--- config.mk ---
export PLATFORM = ihp-sg13g2
export DESIGN_NAME = cmul_seq_ctrl_flat
export DESIGN_NICKNAME = d
export VERILOG_FILES = /design/src/rtl/cmul_pkg.sv /design/src/rtl/cmul_seq_ctrl_if.sv /design/src/rtl/AdderAndSubtractor_8bit.sv /design/src/rtl/cmul_seq_ctrl.sv /design/src/flat_wrapper.sv
export SDC_FILE = /design/constraint.sdc
export NUM_CORES = 1
export LEC_CHECK = 0
export ABC_AREA = 1
export BUFFER_PORTS_ARGS = -buffer_cell sg13g2_buf_2
export CAP_MARGIN = 20
export CORE_UTILIZATION = 56
export DETAILED_ROUTE_END_ITERATION = 8
export GPL_ROUTABILITY_DRIVEN = 1
export PLACE_DENSITY = 0.84
export SETUP_SLACK_MARGIN = 0.5
export SLEW_MARGIN = 30
export SYNTH_ARGS = -nofsm -noshare
export SYNTH_HDL_FRONTEND = slang
export SYNTH_SLANG_ARGS = --single-unit
export TNS_END_PERCENT = 10
--- constraint.sdc ---
create_clock -name clk -period 1.7 [get_ports clk]
set_input_delay 0.255 -clock clk [delete_from_list [all_inputs] [get_ports clk]]
set_output_delay 0.255 -clock clk [all_outputs]
set_load 0.005 [all_outputs]
--- src/rtl/cmul_pkg.sv ---
// rtl/cmul_pkg.sv - shared widths, state encoding and product helper for the complex multiply sequencer
package cmul_pkg;

    localparam int OPW = 4;
    localparam int PW  = 2 * OPW;

    typedef enum logic [2:0] {
        ST_IDLE = 3'd0,
        ST_MUL  = 3'd1,
        ST_SUB  = 3'd2,
        ST_ADD  = 3'd3,
        ST_OUT  = 3'd4
    } state_e;

    // Signed OPWxOPW product, sign-extended to PW bits.
    function automatic logic [PW-1:0] smul(input logic [OPW-1:0] a, input logic [OPW-1:0] b);
        logic signed [PW-1:0] ae;
        logic signed [PW-1:0] be;
        ae = PW'($signed(a));
        be = PW'($signed(b));
        return ae * be;
    endfunction

endpackage

--- src/rtl/cmul_seq_ctrl_if.sv ---
// rtl/cmul_seq_ctrl_if.sv - operand/result handshake bundle between source, sequencer and consumer
interface cmul_seq_ctrl_if;
    import cmul_pkg::*;

    logic           in_valid;
    logic           in_ready;
    logic [OPW-1:0] ar;
    logic [OPW-1:0] ai;
    logic [OPW-1:0] br;
    logic [OPW-1:0] bi;
    logic           out_valid;
    logic           out_ready;
    logic [PW-1:0]  re;
    logic [PW-1:0]  im;
    logic           re_ovf;
    logic           im_ovf;
    logic           busy;

    modport master (
        output in_valid, ar, ai, br, bi, out_ready,
        input  in_ready, out_valid, re, im, re_ovf, im_ovf, busy
    );

    modport slave (
        input  in_valid, ar, ai, br, bi, out_ready,
        output in_ready, out_valid, re, im, re_ovf, im_ovf, busy
    );

endinterface

--- src/rtl/AdderAndSubtractor_8bit.sv ---
// rtl/AdderAndSubtractor_8bit.sv - 8-bit two's complement adder/subtractor with signed overflow flag
module AdderAndSubtractor_8bit (
    input  logic [7:0] a_i,
    input  logic [7:0] b_i,
    input  logic       add_bar_sub_i,
    output logic [7:0] res_o,
    output logic       cout_o,
    output logic       ovf_o
);

    logic [7:0] b_x;

    // Subtract as A + ~B + 1; overflow judged against the inverted operand.
    assign b_x             = b_i ^ {8{add_bar_sub_i}};
    assign {cout_o, res_o} = {1'b0, a_i} + {1'b0, b_x} + {8'b0, add_bar_sub_i};
    assign ovf_o           = (a_i[7] == b_x[7]) & (res_o[7] != a_i[7]);

endmodule

--- src/rtl/cmul_seq_ctrl.sv ---
// rtl/cmul_seq_ctrl.sv - sequencer for a 4-bit signed complex multiply using one shared add/sub unit
module cmul_seq_ctrl
    import cmul_pkg::*;
(
    input  logic           clk,
    input  logic           rst_n,
    cmul_seq_ctrl_if.slave bus
);

    state_e         state_q;
    logic [OPW-1:0] ar_q, ai_q, br_q, bi_q;
    logic [PW-1:0]  pac_q, pbd_q, pad_q, pbc_q;
    logic [PW-1:0]  re_q, im_q;
    logic           re_ovf_q, im_ovf_q;
    logic           out_valid_q, busy_q;

    logic [PW-1:0]  add_a, add_b, add_res;
    logic           add_sub, add_ovf, adder_cout_unused;

    // Only SUB subtracts; every other state presents the im operands with add selected.
    assign add_sub = (state_q == ST_SUB);
    assign add_a   = add_sub ? pac_q : pad_q;
    assign add_b   = add_sub ? pbd_q : pbc_q;

    AdderAndSubtractor_8bit u_addsub (
        .a_i           (add_a),
        .b_i           (add_b),
        .add_bar_sub_i (add_sub),
        .res_o         (add_res),
        .cout_o        (adder_cout_unused),
        .ovf_o         (add_ovf)
    );

    always_ff @(posedge clk or negedge rst_n) begin
        if (!rst_n) begin
            state_q     <= ST_IDLE;
            ar_q        <= '0;
            ai_q        <= '0;
            br_q        <= '0;
            bi_q        <= '0;
            pac_q       <= '0;
            pbd_q       <= '0;
            pad_q       <= '0;
            pbc_q       <= '0;
            re_q        <= '0;
            im_q        <= '0;
            re_ovf_q    <= 1'b0;
            im_ovf_q    <= 1'b0;
            out_valid_q <= 1'b0;
            busy_q      <= 1'b0;
        end else begin
            case (state_q)
                ST_IDLE: begin
                    if (bus.in_valid) begin
                        ar_q    <= bus.ar;
                        ai_q    <= bus.ai;
                        br_q    <= bus.br;
                        bi_q    <= bus.bi;
                        busy_q  <= 1'b1;
                        state_q <= ST_MUL;
                    end
                end
                ST_MUL: begin
                    pac_q   <= smul(ar_q, br_q);
                    pbd_q   <= smul(ai_q, bi_q);
                    pad_q   <= smul(ar_q, bi_q);
                    pbc_q   <= smul(ai_q, br_q);
                    state_q <= ST_SUB;
                end
                ST_SUB: begin
                    re_q     <= add_res;
                    re_ovf_q <= add_ovf;
                    state_q  <= ST_ADD;
                end
                ST_ADD: begin
                    im_q        <= add_res;
                    im_ovf_q    <= add_ovf;
                    out_valid_q <= 1'b1;
                    state_q     <= ST_OUT;
                end
                ST_OUT: begin
                    if (bus.out_ready) begin
                        out_valid_q <= 1'b0;
                        busy_q      <= 1'b0;
                        state_q     <= ST_IDLE;
                    end
                end
                default: begin
                    out_valid_q <= 1'b0;
                    busy_q      <= 1'b0;
                    state_q     <= ST_IDLE;
                end
            endcase
        end
    end

    assign bus.in_ready  = (state_q == ST_IDLE);
    assign bus.out_valid = out_valid_q;
    assign bus.re        = re_q;
    assign bus.im        = im_q;
    assign bus.re_ovf    = re_ovf_q;
    assign bus.im_ovf    = im_ovf_q;
    assign bus.busy      = busy_q;

endmodule

--- src/flat_wrapper.sv ---
// flat-port wrapper written by rule: the top's interface ports become plain ports
module cmul_seq_ctrl_flat import cmul_pkg::*;
  (clk, rst_n, bus_in_valid, bus_ar, bus_ai, bus_br, bus_bi, bus_out_ready, bus_in_ready, bus_out_valid, bus_re, bus_im, bus_re_ovf, bus_im_ovf, bus_busy);
  cmul_seq_ctrl_if bus_i ();
  input  logic clk;
  input  logic rst_n;
  input wire logic [$bits(bus_i.in_valid)-1:0] bus_in_valid;
  input wire logic [$bits(bus_i.ar)-1:0] bus_ar;
  input wire logic [$bits(bus_i.ai)-1:0] bus_ai;
  input wire logic [$bits(bus_i.br)-1:0] bus_br;
  input wire logic [$bits(bus_i.bi)-1:0] bus_bi;
  input wire logic [$bits(bus_i.out_ready)-1:0] bus_out_ready;
  output wire logic [$bits(bus_i.in_ready)-1:0] bus_in_ready;
  output wire logic [$bits(bus_i.out_valid)-1:0] bus_out_valid;
  output wire logic [$bits(bus_i.re)-1:0] bus_re;
  output wire logic [$bits(bus_i.im)-1:0] bus_im;
  output wire logic [$bits(bus_i.re_ovf)-1:0] bus_re_ovf;
  output wire logic [$bits(bus_i.im_ovf)-1:0] bus_im_ovf;
  output wire logic [$bits(bus_i.busy)-1:0] bus_busy;
  assign bus_i.in_valid = bus_in_valid;
  assign bus_i.ar = bus_ar;
  assign bus_i.ai = bus_ai;
  assign bus_i.br = bus_br;
  assign bus_i.bi = bus_bi;
  assign bus_i.out_ready = bus_out_ready;
  assign bus_in_ready = bus_i.in_ready;
  assign bus_out_valid = bus_i.out_valid;
  assign bus_re = bus_i.re;
  assign bus_im = bus_i.im;
  assign bus_re_ovf = bus_i.re_ovf;
  assign bus_im_ovf = bus_i.im_ovf;
  assign bus_busy = bus_i.busy;
  cmul_seq_ctrl u_core (.clk(clk), .rst_n(rst_n), .bus(bus_i));
endmodule
==> flow_summary_export.csv, run 1 <==
group,metric,value,unit
yosys,syn_nets,729,
route,routed_via_density,5.83,
sta,period_needed,1.81,ns
floorplan,dieArea,27800,sq um
grt,gr-total-overflow,0,
outcome,status,"finished with violations",
sta,finalCritPeriodShare,1.07,
sta,hold_viol,0,
placement,gp_congestion,0.494,
worst_setup_path,worstPathRequired,1.91,ns
worst_setup_path,cp-end-kind,"flop",
clocking,cts.sinks,71,
run,cap_violations,0,
yosys,synthCells,709,
floorplan,pin_count,41,
floorplan,core_area,16800,sq um
route,drt-initial-drc-count,368,
sta,drv_fanout,1,
placement,dp.cells,804,
sta,setup_slack,-0.115,ns
grt,use_metal4,0.00587,
worst_setup_path,worst_setup_path_start_kind,"flop",
clocking,cts.path.max_buffers,2,
floorplan,placementRows,34,
placement,port_buffers,40,
worst_setup_path,cp_max_fo,6,
clocking,clk_pin_slew,0.04,ns
grt,metal2_usage,0.259,
route,dr.pass1.iters,4,
clocking,worstSkewPairLatency,0.34,ns
yosys,post_synth.cell_area_avg,13.7,sq um
sta,relSlewSlack,0.878,
sta,fin_worst_skew,0.00553,ns
grt,grt_max_degree,17,
finish,fin_area,11400,sq um
finish,regArea,3500,sq um
sta,setup_viol,16,
yosys,yosysTopAreaCellShare,0.358,
outcome,violations,"fanout limit, setup timing",
worst_setup_path,setup.worst_path.class,"reg2reg",
yosys,yosys.cell_count.top_type,"nand2_1",
clocking,cts_buffers,17,
clocking,cts_hold_buf,0,
floorplan,die_h,167,um
worst_setup_path,critical_path.cell_chain,"inv_1 > nand2_2 > xnor2_1 > xnor2_1 > xnor2_1 > xnor2_1 > xor2_1 > buf_1 > nand2_2 > nand2_2 > xnor2_1 > a21oi_2",
route,wl,19.3,mm
worst_setup_path,max_stage_delay,0.23,ns
grt,grt_first_pass_wirelength,30.6,mm
yosys,ys_top_cells_by_area,"dfrbpq_1 36%, xnor2_1 14%, nand2_1 7.3%",
yosys,synth_top_cell_by_area,"dfrbpq_1",
floorplan,nWellTaps,0,
sta,rsz0062_at_grt,"yes",
yosys,synth-seq-area-share,0.358,
sta,fin_tns_setup,-0.869,ns
worst_setup_path,crit_arrival,2.03,ns
route,vias,5156,
grt,grtUsageTotal,0.0935,
yosys,synth_area,9710,sq um
route,ant_nets,0,
grt,metal3_usage,0.126,
finish,drive_gt1_frac,0.213,
sta,slew_viol_final,0,
clocking,cts_htree_levels,4,
placement,place.detailed.hpwl,13.8,mm
yosys,ys.flop_type,"dfrbpq_1",
finish,diodes,0,
finish,finalNetCount,891,
hold_path,min_path_type,"in2reg",
placement,dpl_cell_area,10300,sq um
yosys,synth-seq-cells,71,
finish,finalNonFillerCells,884,
floorplan,die-width,167,um
yosys,ys_types,28,
finish,nFillCells,808,
yosys,synth_common_cells,"98 x nand2_1, 95 x xnor2_1, 91 x nor2_1, 71 x dfrbpq_1, 63 x a21oi_1",
clocking,cts_tree,"done",
grt,antenna_found_initial,0,
yosys,yosys_warnings,1,
grt,grt_pass1_vias,4907,
finish,area_growth,17.3,%
floorplan,initial_core_util,0.576,
finish,multiInputGateArea,5600,sq um
clocking,root_buffer,"buf_4",
route,drcViolationCount,0,
sta,fmax,551,MHz
worst_setup_path,cpMaxStageDelayCell,"dfrbpq_2",
sta,worstMarginPinSlew,0.307,ns
worst_setup_path,crit_path_frequent_cell,"xnor2_1",
route,wire_per_inst,21.9,um
grt,top_usage_layer,"Metal2",
[logic make-up (layout without fill, tap and decap cells)]
group / after synthesis / count (layout) / synth area share
buf+inv: 87 / 262 / 0.0793
xor+xnor: 110 / 110 / 0.164
simple gates: 323 / 323 / 0.278
flops: 71 / 71 / 0.358
compound gates: 114 / 114 / 0.113
mux: 4 / 4 / 0.00748
[flip-flops by register name, indices dropped and copies added (netlist names)]
register              flops
u_core.br_q               4
u_core.pad_q              8
u_core.pbd_q              8
u_core.bus.im             8
u_core.ar_q               4
u_core.bus.re             8
u_core.bus.re_ovf         1
u_core.ai_q               4
u_core.pac_q              8
u_core.bus.im_ovf         1
u_core.bus.out_valid      1
u_core.state_q            3
u_core.bus.busy           1
u_core.pbc_q              8
u_core.bi_q               4
[cell usage in the layout (no fill, tap or decap), types with 9 or more instances in the layout]
cell type and instances:
dfrbpq_1 58, xnor2_1 95, or2_1 9, a21oi_2 11
nand2_2 60, buf_8 23, nand2_1 78, nor2_1 87
xor2_1 15, nand3_1 26, nor2_2 14, a21oi_1 57
nand2b_1 18, inv_1 63, buf_1 114, buf_2 56
o21ai_1 36, dfrbpq_2 13
[repair_timing]
item	in CTS	in global routing
resized for setup	48	25
setup buffers	36	12
setup endpoints to repair	60	49
pin swaps	63	48
[routing by layer]
metal | wire [um] | part of all wire
Metal4 | 1470 | 0.076
Metal3 | 7410 | 0.38
Metal2 | 10400 | 0.54
Metal5 | 0 | 0
[area by class of cell]
| type | count | share of cell area |
|---|---|---|
| Timing Repair Buffer | 171 | 0.128 |
| Multi-Input combinational cell | 551 | 0.492 |
| Clock buffer | 23 | 0.0382 |
| Clock inverter | 9 | 0.00430 |
| Sequential cell | 71 | 0.307 |
| Inverter | 59 | 0.0300 |
[worst max-delay path: cells and delay by family, from the launching register on]
kind	cells	cell delay, ns
xor+xnor	6	0.97
flops	1	0.23
buf+inv	2	0.20
simple gates	3	0.18
compound gates	1	0.09
[per-stage QoR]
step | util | hold WS (ns) | worst slack [ns]
2_1_floorplan | - | 0.276 | 0.114
3_5_place_dp | 0.609 | 0.285 | -0.0994
4_1_cts | 0.665 | 0.0787 | -0.0186
6_report | 0.676 | 0.0903 | -0.115
5_1_grt | 0.676 | 0.0674 | -0.281
3_3_place_gp | 0.609 | 0.278 | 0.0238
[final timing paths]
path / from / end / slack (ns) / depth (start not counted)
max: u_core.ar_q[2] / u_core.pad_q[5] / -0.11 / 12
min: bus_ar[1] / u_core.ar_q[1] / 0.09 / 3
max reg2reg: u_core.ar_q[2] / u_core.pad_q[5] / -0.11 / 12
min reg2reg: u_core.bus.im[7] / u_core.bus.im[7] / 0.30 / 2
max in group asynchronous: rst_n / u_core.bus.im[5] / 1.05 / 3
min in group asynchronous: rst_n / u_core.pbc_q[7] / 0.17 / 1
Power of run 1 is not shown: default switching activity piles up to over one toggle a cycle in this logic, so the estimate is an artifact.
==> run 2, diff against run 1 <==
--- a/config.mk
+++ b/config.mk
@@ -5,13 +5,14 @@
 export SDC_FILE = /design/constraint.sdc
 export NUM_CORES = 1
 export LEC_CHECK = 0
-export ABC_AREA = 1
+export ABC_AREA = 0
+export ABC_CLOCK_PERIOD_IN_PS = 1700
 export BUFFER_PORTS_ARGS = -buffer_cell sg13g2_buf_2
 export CAP_MARGIN = 20
 export CORE_UTILIZATION = 56
 export DETAILED_ROUTE_END_ITERATION = 8
 export GPL_ROUTABILITY_DRIVEN = 1
-export PLACE_DENSITY = 0.84
+export PLACE_DENSITY = 0.83
 export SETUP_SLACK_MARGIN = 0.5
 export SLEW_MARGIN = 30
 export SYNTH_ARGS = -nofsm -noshare
==> run 2 against run 1 <==
Net effect:
- area after synthesis rose by 9.7%
- die area rose by 7.6%
- via count rose by 20%
- the run still ends with fanout limit, setup timing unresolved
- critical path depth did not move
- highest routed layer is now Metal5
==> flow_summary_export.csv, run 2 <==
group,metric,value,unit
outcome,status,"finished with violations",
outcome,violations,"fanout limit, setup timing",
yosys,synth_area,10600,sq um
grt,grtUsageTotal,0.0968,
placement,place.detailed.hpwl,16.4,mm
placement,dpl_cell_area,11400,sq um
sta,rsz0062_at_grt,"yes",
sta,slew_viol_final,0,
sta,relSlewSlack,0.888,
finish,finalNetCount,965,
clocking,cts_htree_levels,4,
finish,final_common_cell,"buf_1",
yosys,ys_types,34,
finish,diodes,0,
hold_path,min_to,"u_core.ai_q[1]",
finish,finalNonFillerCells,952,
yosys,synth-seq-cells,71,
yosys,synth_common_cells,"121 x nand2_1, 110 x o21ai_1, 71 x dfrbpq_1, 63 x xnor2_1",
worst_setup_path,setup.worst_path.class,"reg2reg",
clocking,cts_hold_buf,0,
worst_setup_path,cp-end-kind,"flop",
worst_setup_path,rr_worst_depth,12,
placement,dp.cells,891,
sta,holdWs,0.109,ns
placement,port_buffers,40,
route,dr.pass1.iters,5,
finish,final_cell_mix,"124 x buf_1, 112 x nand2_1, 110 x o21ai_1",
worst_setup_path,cp_max_fo,6,
worst_setup_path,crit_arrival,1.94,ns
floorplan,die-width,173,um
floorplan,dieArea,29900,sq um
yosys,synthCells,785,
yosys,ys_top_cells_by_area,"dfrbpq_1 33%, o21ai_1 9.4%, xnor2_1 8.6%",
sta,finalCritPeriodShare,1.02,
sta,setup_viol,2,
sta,hold_viol,0,
grt,grt_first_pass_wirelength,35.1,mm
route,ant_nets,0,
grt,grt_max_degree,17,
route,wl,22.2,mm
grt,gr-total-overflow,0,
floorplan,pin_count,41,
yosys,syn_nets,805,
sta,drv_fanout,1,
hold_path,min_path_type,"in2reg",
sta,worstMarginPinSlew,0.281,ns
run,cap_violations,0,
yosys,post_synth.cell_area_avg,13.6,sq um
sta,fmax,579,MHz
finish,fin_area,12500,sq um
placement,gp_congestion,0.520,
route,drt-initial-drc-count,521,
worst_setup_path,worst_setup_path_start_kind,"flop",
clocking,cts_tree,"done",
floorplan,placementRows,36,
grt,antenna_found_initial,0,
clocking,clk_pin_slew,0.04,ns
hold_path,holdPathStages,2,
route,wire_per_inst,23.3,um
sta,fin_worst_skew,0.00608,ns
yosys,synth-seq-area-share,0.327,
yosys,yosys.cell_count.top_type,"nand2_1",
sta,setup_slack,-0.0270,ns
floorplan,initial_core_util,0.570,
floorplan,die_h,173,um
hold_path,worstHoldStart,"bus_ai[1]",
clocking,cts_buffers,17,
finish,utilization,0.669,
route,drcViolationCount,0,
clocking,cts.path.max_buffers,2,
route,routed_via_density,6.52,
floorplan,nWellTaps,0,
clocking,root_buffer,"buf_4",
floorplan,core_area,18700,sq um
finish,drive_gt1_frac,0.173,
clocking,cts.sinks,71,
grt,grt_pass1_vias,5745,
worst_setup_path,worstPathRequired,1.91,ns
yosys,synth_top_cell_by_area,"dfrbpq_1",
route,vias,6206,
yosys,ys.flop_type,"dfrbpq_1",
yosys,yosysTopAreaCellShare,0.327,
yosys,yosys_warnings,1,
finish,nFillCells,869,
worst_setup_path,rr_endpoint,"u_core.pad_q[5]",
worst_setup_path,rr_startpoint,"u_core.ar_q[2]",
sta,period_needed,1.73,ns
worst_setup_path,r2r_setup_slack,-0.03,ns
clocking,worstSkewPairLatency,0.34,ns
finish,area_growth,17.3,%
-- run 2: timing repair --
action / in CTS / in global routing
setup buffers: 18 / 17
setup endpoints to repair: 52 / 59
gates resized for setup: 21 / 60
pin swaps: 20 / 51
hold endpoints to repair: 0 / 0
-- run 2: routing by layer --
metal | GRT usage | share of wire | vias to the layer above | routed length [um]
Metal1 | - | - | 3046 | -
Metal2 | 0.256 | 0.50 | 2782 | 11200
Metal3 | 0.140 | 0.40 | 372 | 8950
Metal4 | 0.00616 | 0.092 | 6 | 2040
Metal5 | 0 | 0.00059 | - | 13
-- run 2: stage by stage --
stage / setup TNS [ns] / worst slack [ns]
after floorplan: 0 / 0.154
after global placement: 0 / 0.0309
after detailed placement: -0.258 / -0.0968
after CTS: 0 / 0.0310
after global routing: -0.937 / -0.117
final: -0.0374 / -0.0270
-- run 2: worst max path at each step --
| stage | start | slack [ns] | cells past startpoint | end |
|---|---|---|---|---|
| 2_1_floorplan | u_core.br_q[3] | 0.15 | 10 | u_core.pac_q[7] |
| 3_3_place_gp | u_core.bi_q[3] | 0.03 | 9 | u_core.pbd_q[5] |
| 3_5_place_dp | u_core.bi_q[1] | -0.1 | 10 | u_core.pad_q[6] |
| 4_1_cts | u_core.ar_q[2] | 0.03 | 12 | u_core.pad_q[6] |
| 5_1_grt | u_core.ar_q[2] | -0.12 | 12 | u_core.pad_q[5] |
| 6_report | u_core.ar_q[2] | -0.03 | 12 | u_core.pad_q[5] |
-- run 2: area by class of cell --
cell class                 instances  area [sq um]  share of cell area
multi-input combinational        629          6580               0.527
timing repair buffer             208          1850               0.148
sequential                        71          3510               0.281
clock inverter                     9          49.0             0.00392
clock buffer                      17           392              0.0314
inverter                          18           103             0.00828
-- run 2: critical path, cell delays in order, from the launching register on --
cell,delay (ns)
dfrbpq_2,0.19
buf_8,0.08
buf_1,0.10
nand2_1,0.09
o21ai_1,0.19
nand2_2,0.13
xnor2_1,0.18
nor2_1,0.09
nor4_2,0.20
buf_1,0.12
nor3_1,0.05
xor2_1,0.10
o21ai_1,0.08
-- run 2: kinds of logic after synthesis --
kind of cell,Yosys count,synth area share
multiplexers,31,0.0528
AO/OA/AOI/OAI,191,0.175
AND/OR/NAND/NOR,316,0.254
buffers and inverters,85,0.0680
flip-flops,71,0.327
XOR/XNOR,91,0.124
Power of run 2 is left out for the same reason.
